===== src/rtl/adc_axi_reg_read.sv =====
// AXI-Lite read-only register port: IDLE -> FETCH -> RESP per read.
// ADC_AXI_RD_SLVERR_EN: unmapped reads answer SLVERR instead of OKAY.
module adc_axi_reg_read #(
  parameter int ADDR_W   = 8,
  parameter int NUM_REGS = 8
) (
  input  logic                     ACLK,
  input  logic                     ARESETN,
  input  logic [ADDR_W-1:0]        ARADDR,
  input  logic                     ARVALID,
  output logic                     ARREADY,
  output logic [31:0]              RDATA,
  output logic [1:0]               RRESP,
  output logic                     RVALID,
  input  logic                     RREADY,
  input  logic [NUM_REGS*32-1:0]   reg_rdata,
  output logic [NUM_REGS-1:0]      reg_rd_stb
);

  localparam int IW = ADDR_W - 2;

  localparam logic [1:0] S_IDLE  = 2'd0;
  localparam logic [1:0] S_FETCH = 2'd1;
  localparam logic [1:0] S_RESP  = 2'd2;

`ifdef ADC_AXI_RD_SLVERR_EN
  localparam logic [1:0] UNMAP_RESP = 2'b10;
`else
  localparam logic [1:0] UNMAP_RESP = 2'b00;
`endif

  logic [1:0]          state_q, state_d;
  logic                arready_q, arready_d;
  logic [IW-1:0]       idx_q, idx_d;
  logic [31:0]         rdata_q, rdata_d;
  logic [1:0]          rresp_q, rresp_d;
  logic [NUM_REGS-1:0] stb_q, stb_d;
  logic                mapped;
  logic [31:0]         sel_word;
  logic                unused_addr_lsb;

  // byte lanes inside a word carry no meaning for a word-wide register
  assign unused_addr_lsb = ^ARADDR[1:0];

  // decode whether the latched word index names a real register
  always_comb begin
    mapped = (32'(idx_q) < 32'(NUM_REGS));
  end

  // select the addressed register word from the flat bus
  always_comb begin
    sel_word = '0;
    for (int i = 0; i < NUM_REGS; i++) begin
      if (32'(idx_q) == 32'(i)) sel_word = reg_rdata[32*i +: 32];
    end
  end

  // read FSM next-state, data capture and completion strobe
  always_comb begin
    state_d = state_q;
    idx_d   = idx_q;
    rdata_d = rdata_q;
    rresp_d = rresp_q;
    stb_d   = '0;
    case (state_q)
      S_IDLE: begin
        if (ARVALID && arready_q) begin
          idx_d   = ARADDR[ADDR_W-1:2];
          state_d = S_FETCH;
        end
      end
      S_FETCH: begin
        state_d = S_RESP;
        if (mapped) begin
          rdata_d = sel_word;
          rresp_d = 2'b00;
        end else begin
          rdata_d = '0;
          rresp_d = UNMAP_RESP;
        end
      end
      S_RESP: begin
        if (RREADY) begin
          state_d = S_IDLE;
          for (int i = 0; i < NUM_REGS; i++) begin
            stb_d[i] = mapped && (32'(idx_q) == 32'(i));
          end
        end
      end
      default: state_d = S_IDLE;
    endcase
    arready_d = (state_d == S_IDLE);
  end

  // state and output registers; ARREADY stays low until the first edge out of reset
  always_ff @(posedge ACLK or negedge ARESETN) begin
    if (!ARESETN) begin
      state_q   <= S_IDLE;
      arready_q <= 1'b0;
      idx_q     <= '0;
      rdata_q   <= '0;
      rresp_q   <= 2'b00;
      stb_q     <= '0;
    end else begin
      state_q   <= state_d;
      arready_q <= arready_d;
      idx_q     <= idx_d;
      rdata_q   <= rdata_d;
      rresp_q   <= rresp_d;
      stb_q     <= stb_d;
    end
  end

  assign ARREADY    = arready_q;
  assign RVALID     = (state_q == S_RESP);
  assign RDATA      = rdata_q;
  assign RRESP      = rresp_q;
  assign reg_rd_stb = stb_q;

endmodule


===== config.mk =====
export PLATFORM = ihp-sg13g2
export DESIGN_NAME = adc_axi_reg_read
export DESIGN_NICKNAME = d
export VERILOG_FILES = /design/src/rtl/adc_axi_reg_read.sv
export SDC_FILE = /design/constraint.sdc
export NUM_CORES = 1
export LEC_CHECK = 0
export ABC_CLOCK_PERIOD_IN_PS = 3400
export BUFFER_PORTS_ARGS = -buffer_cell sg13g2_buf_2
export CAP_MARGIN = 20
export CORE_MARGIN = 20
export CORE_UTILIZATION = 35
export DETAILED_ROUTE_END_ITERATION = 16
export PLACE_DENSITY = 0.67
export REMOVE_ABC_BUFFERS = 1
export SYNTH_ARGS = -nofsm -noshare
export SYNTH_HDL_FRONTEND = slang
export SYNTH_SLANG_ARGS = --single-unit
export TNS_END_PERCENT = 10

===== constraint.sdc =====
create_clock -name ACLK -period 3.4 [get_ports ACLK]
set_clock_uncertainty 0.05 [all_clocks]
set_input_delay 0 -clock ACLK [delete_from_list [all_inputs] [get_ports ACLK]]
set_output_delay 0 -clock ACLK [all_outputs]
set_load 0.05 [all_outputs]

==> flow_metrics.py, run 1 <==
metrics = {
    "clock_tree": {
        "cts_resized": 0,
        "htree_levels": 3,
        "cts.sinks": 49,
        "clock_latency_ps": 170,
        "ctsRootBufferMaster": "buf_8",
        "numCtsBuffers": 9,
        "cts_tree": "built",
        "post-cts-setup-buffers": 0,
        "path_clk_slew_ps": 30,
        "postCtsHoldBufs": 13,
        "clock_path_buffers": 2,
    },
    "outcome": {
        "outcome": "finished, final reports clean",
    },
    "detailed_routing": {
        "ant_nets": 0,
        "metal2_length_um": 13400,
        "first_pass_iters": 4,
        "viasPerCell": 5.97,
        "dr_wl_metal3_um": 11900,
        "drc_errors": 0,
        "wl_metal4_um": 828,
        "num_vias": 4678,
        "wl_per_cell_um": 33.4,
        "finalWirelength_um": 26100,
        "drt-initial-drc-count": 325,
    },
    "finish": {
        "area_growth_pct": 42.6,
        "nets": 1046,
        "multiInputGateArea_sq_um": 4050,
        "regArea_sq_um": 2400,
        "drive_gt1_frac": 0.413,
        "diodes": 0,
        "fin_util": 0.511,
        "finalInstanceArea_sq_um": 10200,
        "nFillCells": 1178,
    },
    "die": {
        "io_pins": 312,
        "row_count": 37,
        "die_area_sq_um": 33400,
        "design.core.area_sq_um": 19900,
        "die_w_um": 183,
        "start_util": 0.358,
        "die_h_um": 183,
        "n_tap_cell": 0,
    },
    "logic_synthesis": {
        "yosys.area.top_type": "dfrbpq_1",
        "synth_most_common_cell": "dfrbpq_1",
        "synth.avg_cell_area_sq_um": 16.3,
        "yosys_warnings": 1,
        "synthTopCellsByArea": "dfrbpq_1, mux2_1, mux4_1",
        "synth_comb_area_leader": "compound AO/OA/AOI/OAI gates",
        "synth_ff_type": "dfrbpq_1",
        "synth_area_sq_um": 7120,
        "synthXorXnorAreaFrac": 0,
        "ys_seq_area_frac": 0.337,
        "synth_compound_area_frac": 0.215,
        "muxShareOfSynthArea": 0.198,
        "synth_top_area_frac": 0.337,
        "synthCells": 436,
        "synth_common_cells": "dfrbpq_1, o21ai_1, mux2_1",
        "ys_types": 31,
        "yosys.area_share.simple": 0.157,
        "ys_ff_latch": 49,
    },
    "pwr": {
        "p_per_area_nw_per_um2": 346,
        "p_leak_nw": 673,
        "p_total_w": 0.00352,
        "ir_worst_vdd_uv": 4070,
    },
    "grt": {
        "first_global_vias": 5041,
        "track_usage": 0.103,
        "grt_pass1_wl_um": 38200,
        "grt_max_degree": 9,
        "grt_antenna_before_repair": 0,
        "grt_overflow": 0,
    },
    "critical_path": {
        "timing.rr.start": "idx_q[0]$_DFFE_PN0P_",
        "cp-start-kind": "flop",
        "path_buf_inv": 3,
        "slowest_delay_ps": 350,
        "crit_fanout": 8,
        "r2r_slack_ps": 1570,
        "critPathTopFamily": "buffers and inverters",
        "cp_cell_sequence": "buf_1 -> buf_1 -> buf_1 -> mux4_1 -> and2_1 -> a21oi_1 -> o21ai_1",
        "crit_path_end": "RDATA[25]$_DFFE_PN0P_",
        "crit_arrival_ps": 1830,
        "r2r-end": "RDATA[25]$_DFFE_PN0P_",
        "crit_type": "reg -> reg",
        "startpoint": "idx_q[0]$_DFFE_PN0P_",
        "cp.depth": 7,
        "required_ps": 3400,
        "critPathSlowestCell": "buf_1",
        "ff2ff_path_depth": 7,
        "crit_path_end_kind": "flop",
        "cpMostUsedCell": "buf_1",
    },
    "placement": {
        "io_buffers": 307,
        "placed_area_sq_um": 9690,
        "gp_congestion": 0.645,
        "dp_hpwl_um": 22600,
    },
    "sta": {
        "tightest_slew_ps": 450,
        "holdWs_ps": 20.2,
        "drv_fanout": 0,
        "tns_ps": 0,
        "finalCritPeriodShare": 0.538,
        "maxSlewViolCount": 0,
        "setup_violations": 0,
        "clock.fmax_mhz": 547,
        "fin_crit_ps": 1830,
        "hold_viol_final": 0,
        "rsz0062_at_grt": "false",
        "maxSlewHeadroom": 0.820,
    },
    "flow_run": {
        "cap_viol_max_count": 0,
    },
    "worst_hold_path": {
        "hold_path_class": "in -> reg",
    },
}
final cells by class:
type                       count  area share
multi-input combinational    333       0.399
timing repair buffer         375       0.334
sequential                    49       0.236
clock buffer                   9      0.0209
inverter                       8     0.00429
clock inverter                 7     0.00375
tie                            2     0.00143
through the flow:
stage          cells  worst slack, ps
5_1_grt          783             1390
4_1_cts          783             1550
3_3_place_gp     754             1590
3_5_place_dp     754             1560
2_1_floorplan    392              925
6_report         783             1570
tightest hold or removal path, delay by kind of cell:
family | cells | cell delay, ps
AO/OA/AOI/OAI | 2 | 130
buffers and inverters | 1 | 50
layout by cell type, fill, tap and decap left out, drive strengths merged:
cell type / synthesis / final
a21oi: 33 / 33
and3: 3 / 3
nand3: 6 / 6
nand2b: 15 / 15
a21o: 1 / 1
tielo: 1 / 2
dfrbpq: 49 / 49
nor2: 20 / 20
or2: 1 / 1
or3: 1 / 1
nand4: 4 / 4
nor3: 13 / 13
dlygate4sd3: 0 / 13
inv: 8 / 15
mux4: 15 / 15
and2: 9 / 9
mux2: 46 / 46
a22oi: 38 / 38
and4: 2 / 2
o21ai: 47 / 47
nand2: 36 / 36
buf: 45 / 371
a221oi: 26 / 26
nor2b: 17 / 17
layer usage:
metal   share of wire  GRT usage  vias up
Metal3           0.46      0.168      120
Metal2           0.51      0.250     2176
Metal4          0.032    0.00351        0
Metal5              0          0        -
Metal1              -          -     2382
registers in the layout (all words and copies together), names as in the netlist:
| name | count |
|---|---|
| reg_rd_stb | 8 |
| ARREADY | 1 |
| idx_q | 6 |
| RDATA | 32 |
| state_q | 2 |
logic make-up after synthesis:
kind of cell	count (synthesis)
multiplexers	61
AO/OA/AOI/OAI	145
flip-flops	49
buffers and inverters	53
other	1
AND/OR/NAND/NOR	127
worst min-delay path by stage:
| stage | endpoint | cells after the start | start | slack [ps] |
|---|---|---|---|---|
| after CTS | RDATA[20]$_DFFE_PN0P_ | 3 | reg_rdata[212] | 6 |
| final | RDATA[20]$_DFFE_PN0P_ | 3 | reg_rdata[212] | 20 |
| after floorplan | ARREADY$_DFF_PN0_ | 0 | ARESETN | 50 |
| after global routing | RDATA[20]$_DFFE_PN0P_ | 3 | reg_rdata[212] | 10 |
| after global placement | idx_q[2]$_DFFE_PN0P_ | 3 | ARADDR[4] | 120 |
| after detailed placement | idx_q[2]$_DFFE_PN0P_ | 3 | ARADDR[4] | 120 |
report_power, final:
part	switching, W	internal [W]
Combinational	0.00116	0.000827
Sequential	0.0000852	0.00109
Clock	0.000152	0.000201
Total	0.00140	0.00212
Note: power is estimated with default switching activity, not from simulation.
==> run 2, diff against run 1 <==
Settings changed: ABC_CLOCK_PERIOD_IN_PS 3400 to 1500, PLACE_DENSITY 0.67 to 0.7.
Clock period 3.4 ns to 1.5 ns, I/O delays scaled along.
==> run 2 against run 1 <==
Effect of this change: flip-flop and latch count did not move; first-iteration DRC count decreased by 4.6%; routed wire length rose by 1.3%; combinational power grew 140%; die area unchanged; sequential share of layout area decreased by 0.50 points; critical path type unchanged; largest cell class unchanged; cell area up 2.2%; largest power group unchanged; critical endpoint is now RDATA[17]$_DFFE_PN0P_; clock power grew 120%.
==> flow_metrics.py, run 2 (synthesis gave the netlist of run 1 again) <==
metrics = {
    "sta": {
        "fin_crit_ps": 1430,
        "holdWs_ps": 12.2,
        "rsz0062_at_grt": "true",
        "maxSlewHeadroom": 0.861,
        "fin_ws_ps": 70.7,
        "hold_viol_final": 0,
        "tns_ps": 0,
        "finalCritPeriodShare": 0.953,
        "tightest_slew_ps": 348,
        "setup_violations": 0,
        "maxSlewViolCount": 0,
        "clock.fmax_mhz": 700,
        "drv_fanout": 0,
    },
    "clock_tree": {
        "cts_tree": "built",
        "clock_path_buffers": 2,
        "path_clk_slew_ps": 30,
        "cts.sinks": 49,
        "ctsRootBufferMaster": "buf_8",
        "htree_levels": 3,
        "clock_latency_ps": 170,
        "post-cts-setup-buffers": 0,
        "numCtsBuffers": 9,
    },
    "pwr": {
        "p_leak_nw": 664,
        "p_sw_frac": 0.393,
        "ir_worst_vdd_uv": 9980,
        "switchingPower_w": 0.00321,
        "seq_power_share": 0.327,
        "p_per_area_nw_per_um2": 787,
        "comb_power_share": 0.576,
        "clock_power_share": 0.097,
        "p_int_w": 0.00495,
    },
    "finish": {
        "final_cells": 804,
        "final_common_cell": "buf_2",
        "nets": 1067,
        "final_cell_mix": "buf_2, buf_1, dfrbpq_1",
        "largest_register_ffs": 32,
        "area_growth_pct": 45.7,
        "drive_gt1_frac": 0.419,
        "diodes": 0,
    },
    "critical_path": {
        "required_ps": 1490,
        "slowest_delay_ps": 280,
        "timing.rr.start": "idx_q[0]$_DFFE_PN0P_",
        "crit_fanout": 8,
        "r2r_slack_ps": 70,
        "crit_type": "reg -> reg",
        "cp-start-kind": "flop",
        "critPathSlowestCell": "dfrbpq_1",
        "crit_path_end_kind": "flop",
        "crit_arrival_ps": 1420,
        "cp_cell_sequence": "nor2b_1 -> buf_1 -> buf_1 -> a221oi_1 -> a21oi_1 -> a221oi_1 -> o21ai_1",
        "r2r-end": "RDATA[17]$_DFFE_PN0P_",
        "ff2ff_path_depth": 7,
    },
    "grt": {
        "grt_max_degree": 9,
        "grt_overflow": 0,
        "first_global_vias": 5063,
        "grt_util_metal2": 0.256,
        "grt_pass1_wl_um": 38400,
        "grt_antenna_before_repair": 0,
        "globalRoute.busiestLayer": "Metal2",
        "metal3_usage": 0.167,
        "track_usage": 0.104,
        "grtUsagemetal4": 0.000540,
    },
    "detailed_routing": {
        "wl_metal4_um": 869,
        "ant_nets": 0,
        "num_vias": 4764,
        "first_pass_iters": 5,
        "drt-initial-drc-count": 310,
        "wl_per_cell_um": 32.9,
        "viasPerCell": 5.93,
        "metal2_length_um": 13700,
        "drc_errors": 0,
        "finalWirelength_um": 26500,
        "dr_wl_metal3_um": 11900,
    },
    "placement": {
        "dpl.cell_count": 776,
        "io_buffers": 307,
        "gp_congestion": 0.648,
        "dp_hpwl_um": 23000,
        "pre_cts_ws_ps": 104,
    },
    "outcome": {
        "outcome": "finished, final reports clean",
    },
    "die": {
        "design.core.area_sq_um": 19900,
        "row_count": 37,
        "die_h_um": 183,
        "io_pins": 312,
        "n_tap_cell": 0,
        "die_area_sq_um": 33400,
        "die_w_um": 183,
        "start_util": 0.358,
    },
    "flow_run": {
        "cap_viol_max_count": 0,
    },
    "worst_hold_path": {
        "hold_path_class": "in -> async",
    },
}
[run 2: cell count changes in the layout (fill, tap and decap cells not counted), sizes merged]
cell / change
buf: +22
dlygate4sd3: -1
[run 2: per-stage QoR]
step,total power (W),area [sq um],utilization
2_1_floorplan,0.00586,6510,-
3_3_place_gp,0.00727,9930,0.500
3_5_place_dp,0.00737,9930,0.500
4_1_cts,0.00820,10400,0.522
5_1_grt,0.00865,10400,0.522
6_report,0.00817,10400,0.522
[run 2: area by class of cell]
cell class                 count  area [sq um]
sequential                    49          2400
tie                            2          14.5
timing repair buffer         396          3620
clock inverter                 7          38.1
fill                        1161          9500
clock buffer                   9           212
multi-input combinational    333          4050
inverter                       8          43.5
[run 2: timing repair]
item	4_1_cts	5_1_grt
gates resized for setup	0	1
hold buffers	12	0
endpoints found under the setup margin	0	7
endpoints found under the hold margin	15	0
[run 2: how the worst max path moves through the flow]
stage | start | to | slack [ps] | depth (start not counted)
detailed placement | idx_q[0]$_DFFE_PN0P_ | RDATA[19]$_DFFE_PN0P_ | 100 | 7
global route | idx_q[0]$_DFFE_PN0P_ | RDATA[14]$_DFFE_PN0P_ | -30 | 7
finish | idx_q[0]$_DFFE_PN0P_ | RDATA[17]$_DFFE_PN0P_ | 70 | 7
global placement | idx_q[0]$_DFFE_PN0P_ | RDATA[3]$_DFFE_PN0P_ | 150 | 7
floorplan | idx_q[0]$_DFFE_PN0P_ | RDATA[18]$_DFFE_PN0P_ | -970 | 5
CTS | idx_q[0]$_DFFE_PN0P_ | RDATA[19]$_DFFE_PN0P_ | 90 | 7
[run 2: critical path: cells and delay by family (launching register included)]
family,cells,cell delay [ps]
AOI/OAI and AO/OA,4,370
DFF,1,280
and+or+nand+nor,1,220
buffers and inverters,2,380
[run 2: metal layers]
metal,part of all wire,up-vias
Metal1,-,2417
Metal2,0.52,2212
Metal3,0.45,135
Metal4,0.033,0
Metal5,0,-
[run 2: power groups by stage]
stage | sequential [W] | combinational [W] | clock (W)
global placement | 0.00267 | 0.00459 | 0
global route | 0.00271 | 0.00508 | 0.000862
detailed placement | 0.00269 | 0.00468 | 0
CTS | 0.00267 | 0.00471 | 0.000815
floorplan | 0.00361 | 0.00225 | 0
finish | 0.00267 | 0.00471 | 0.000793
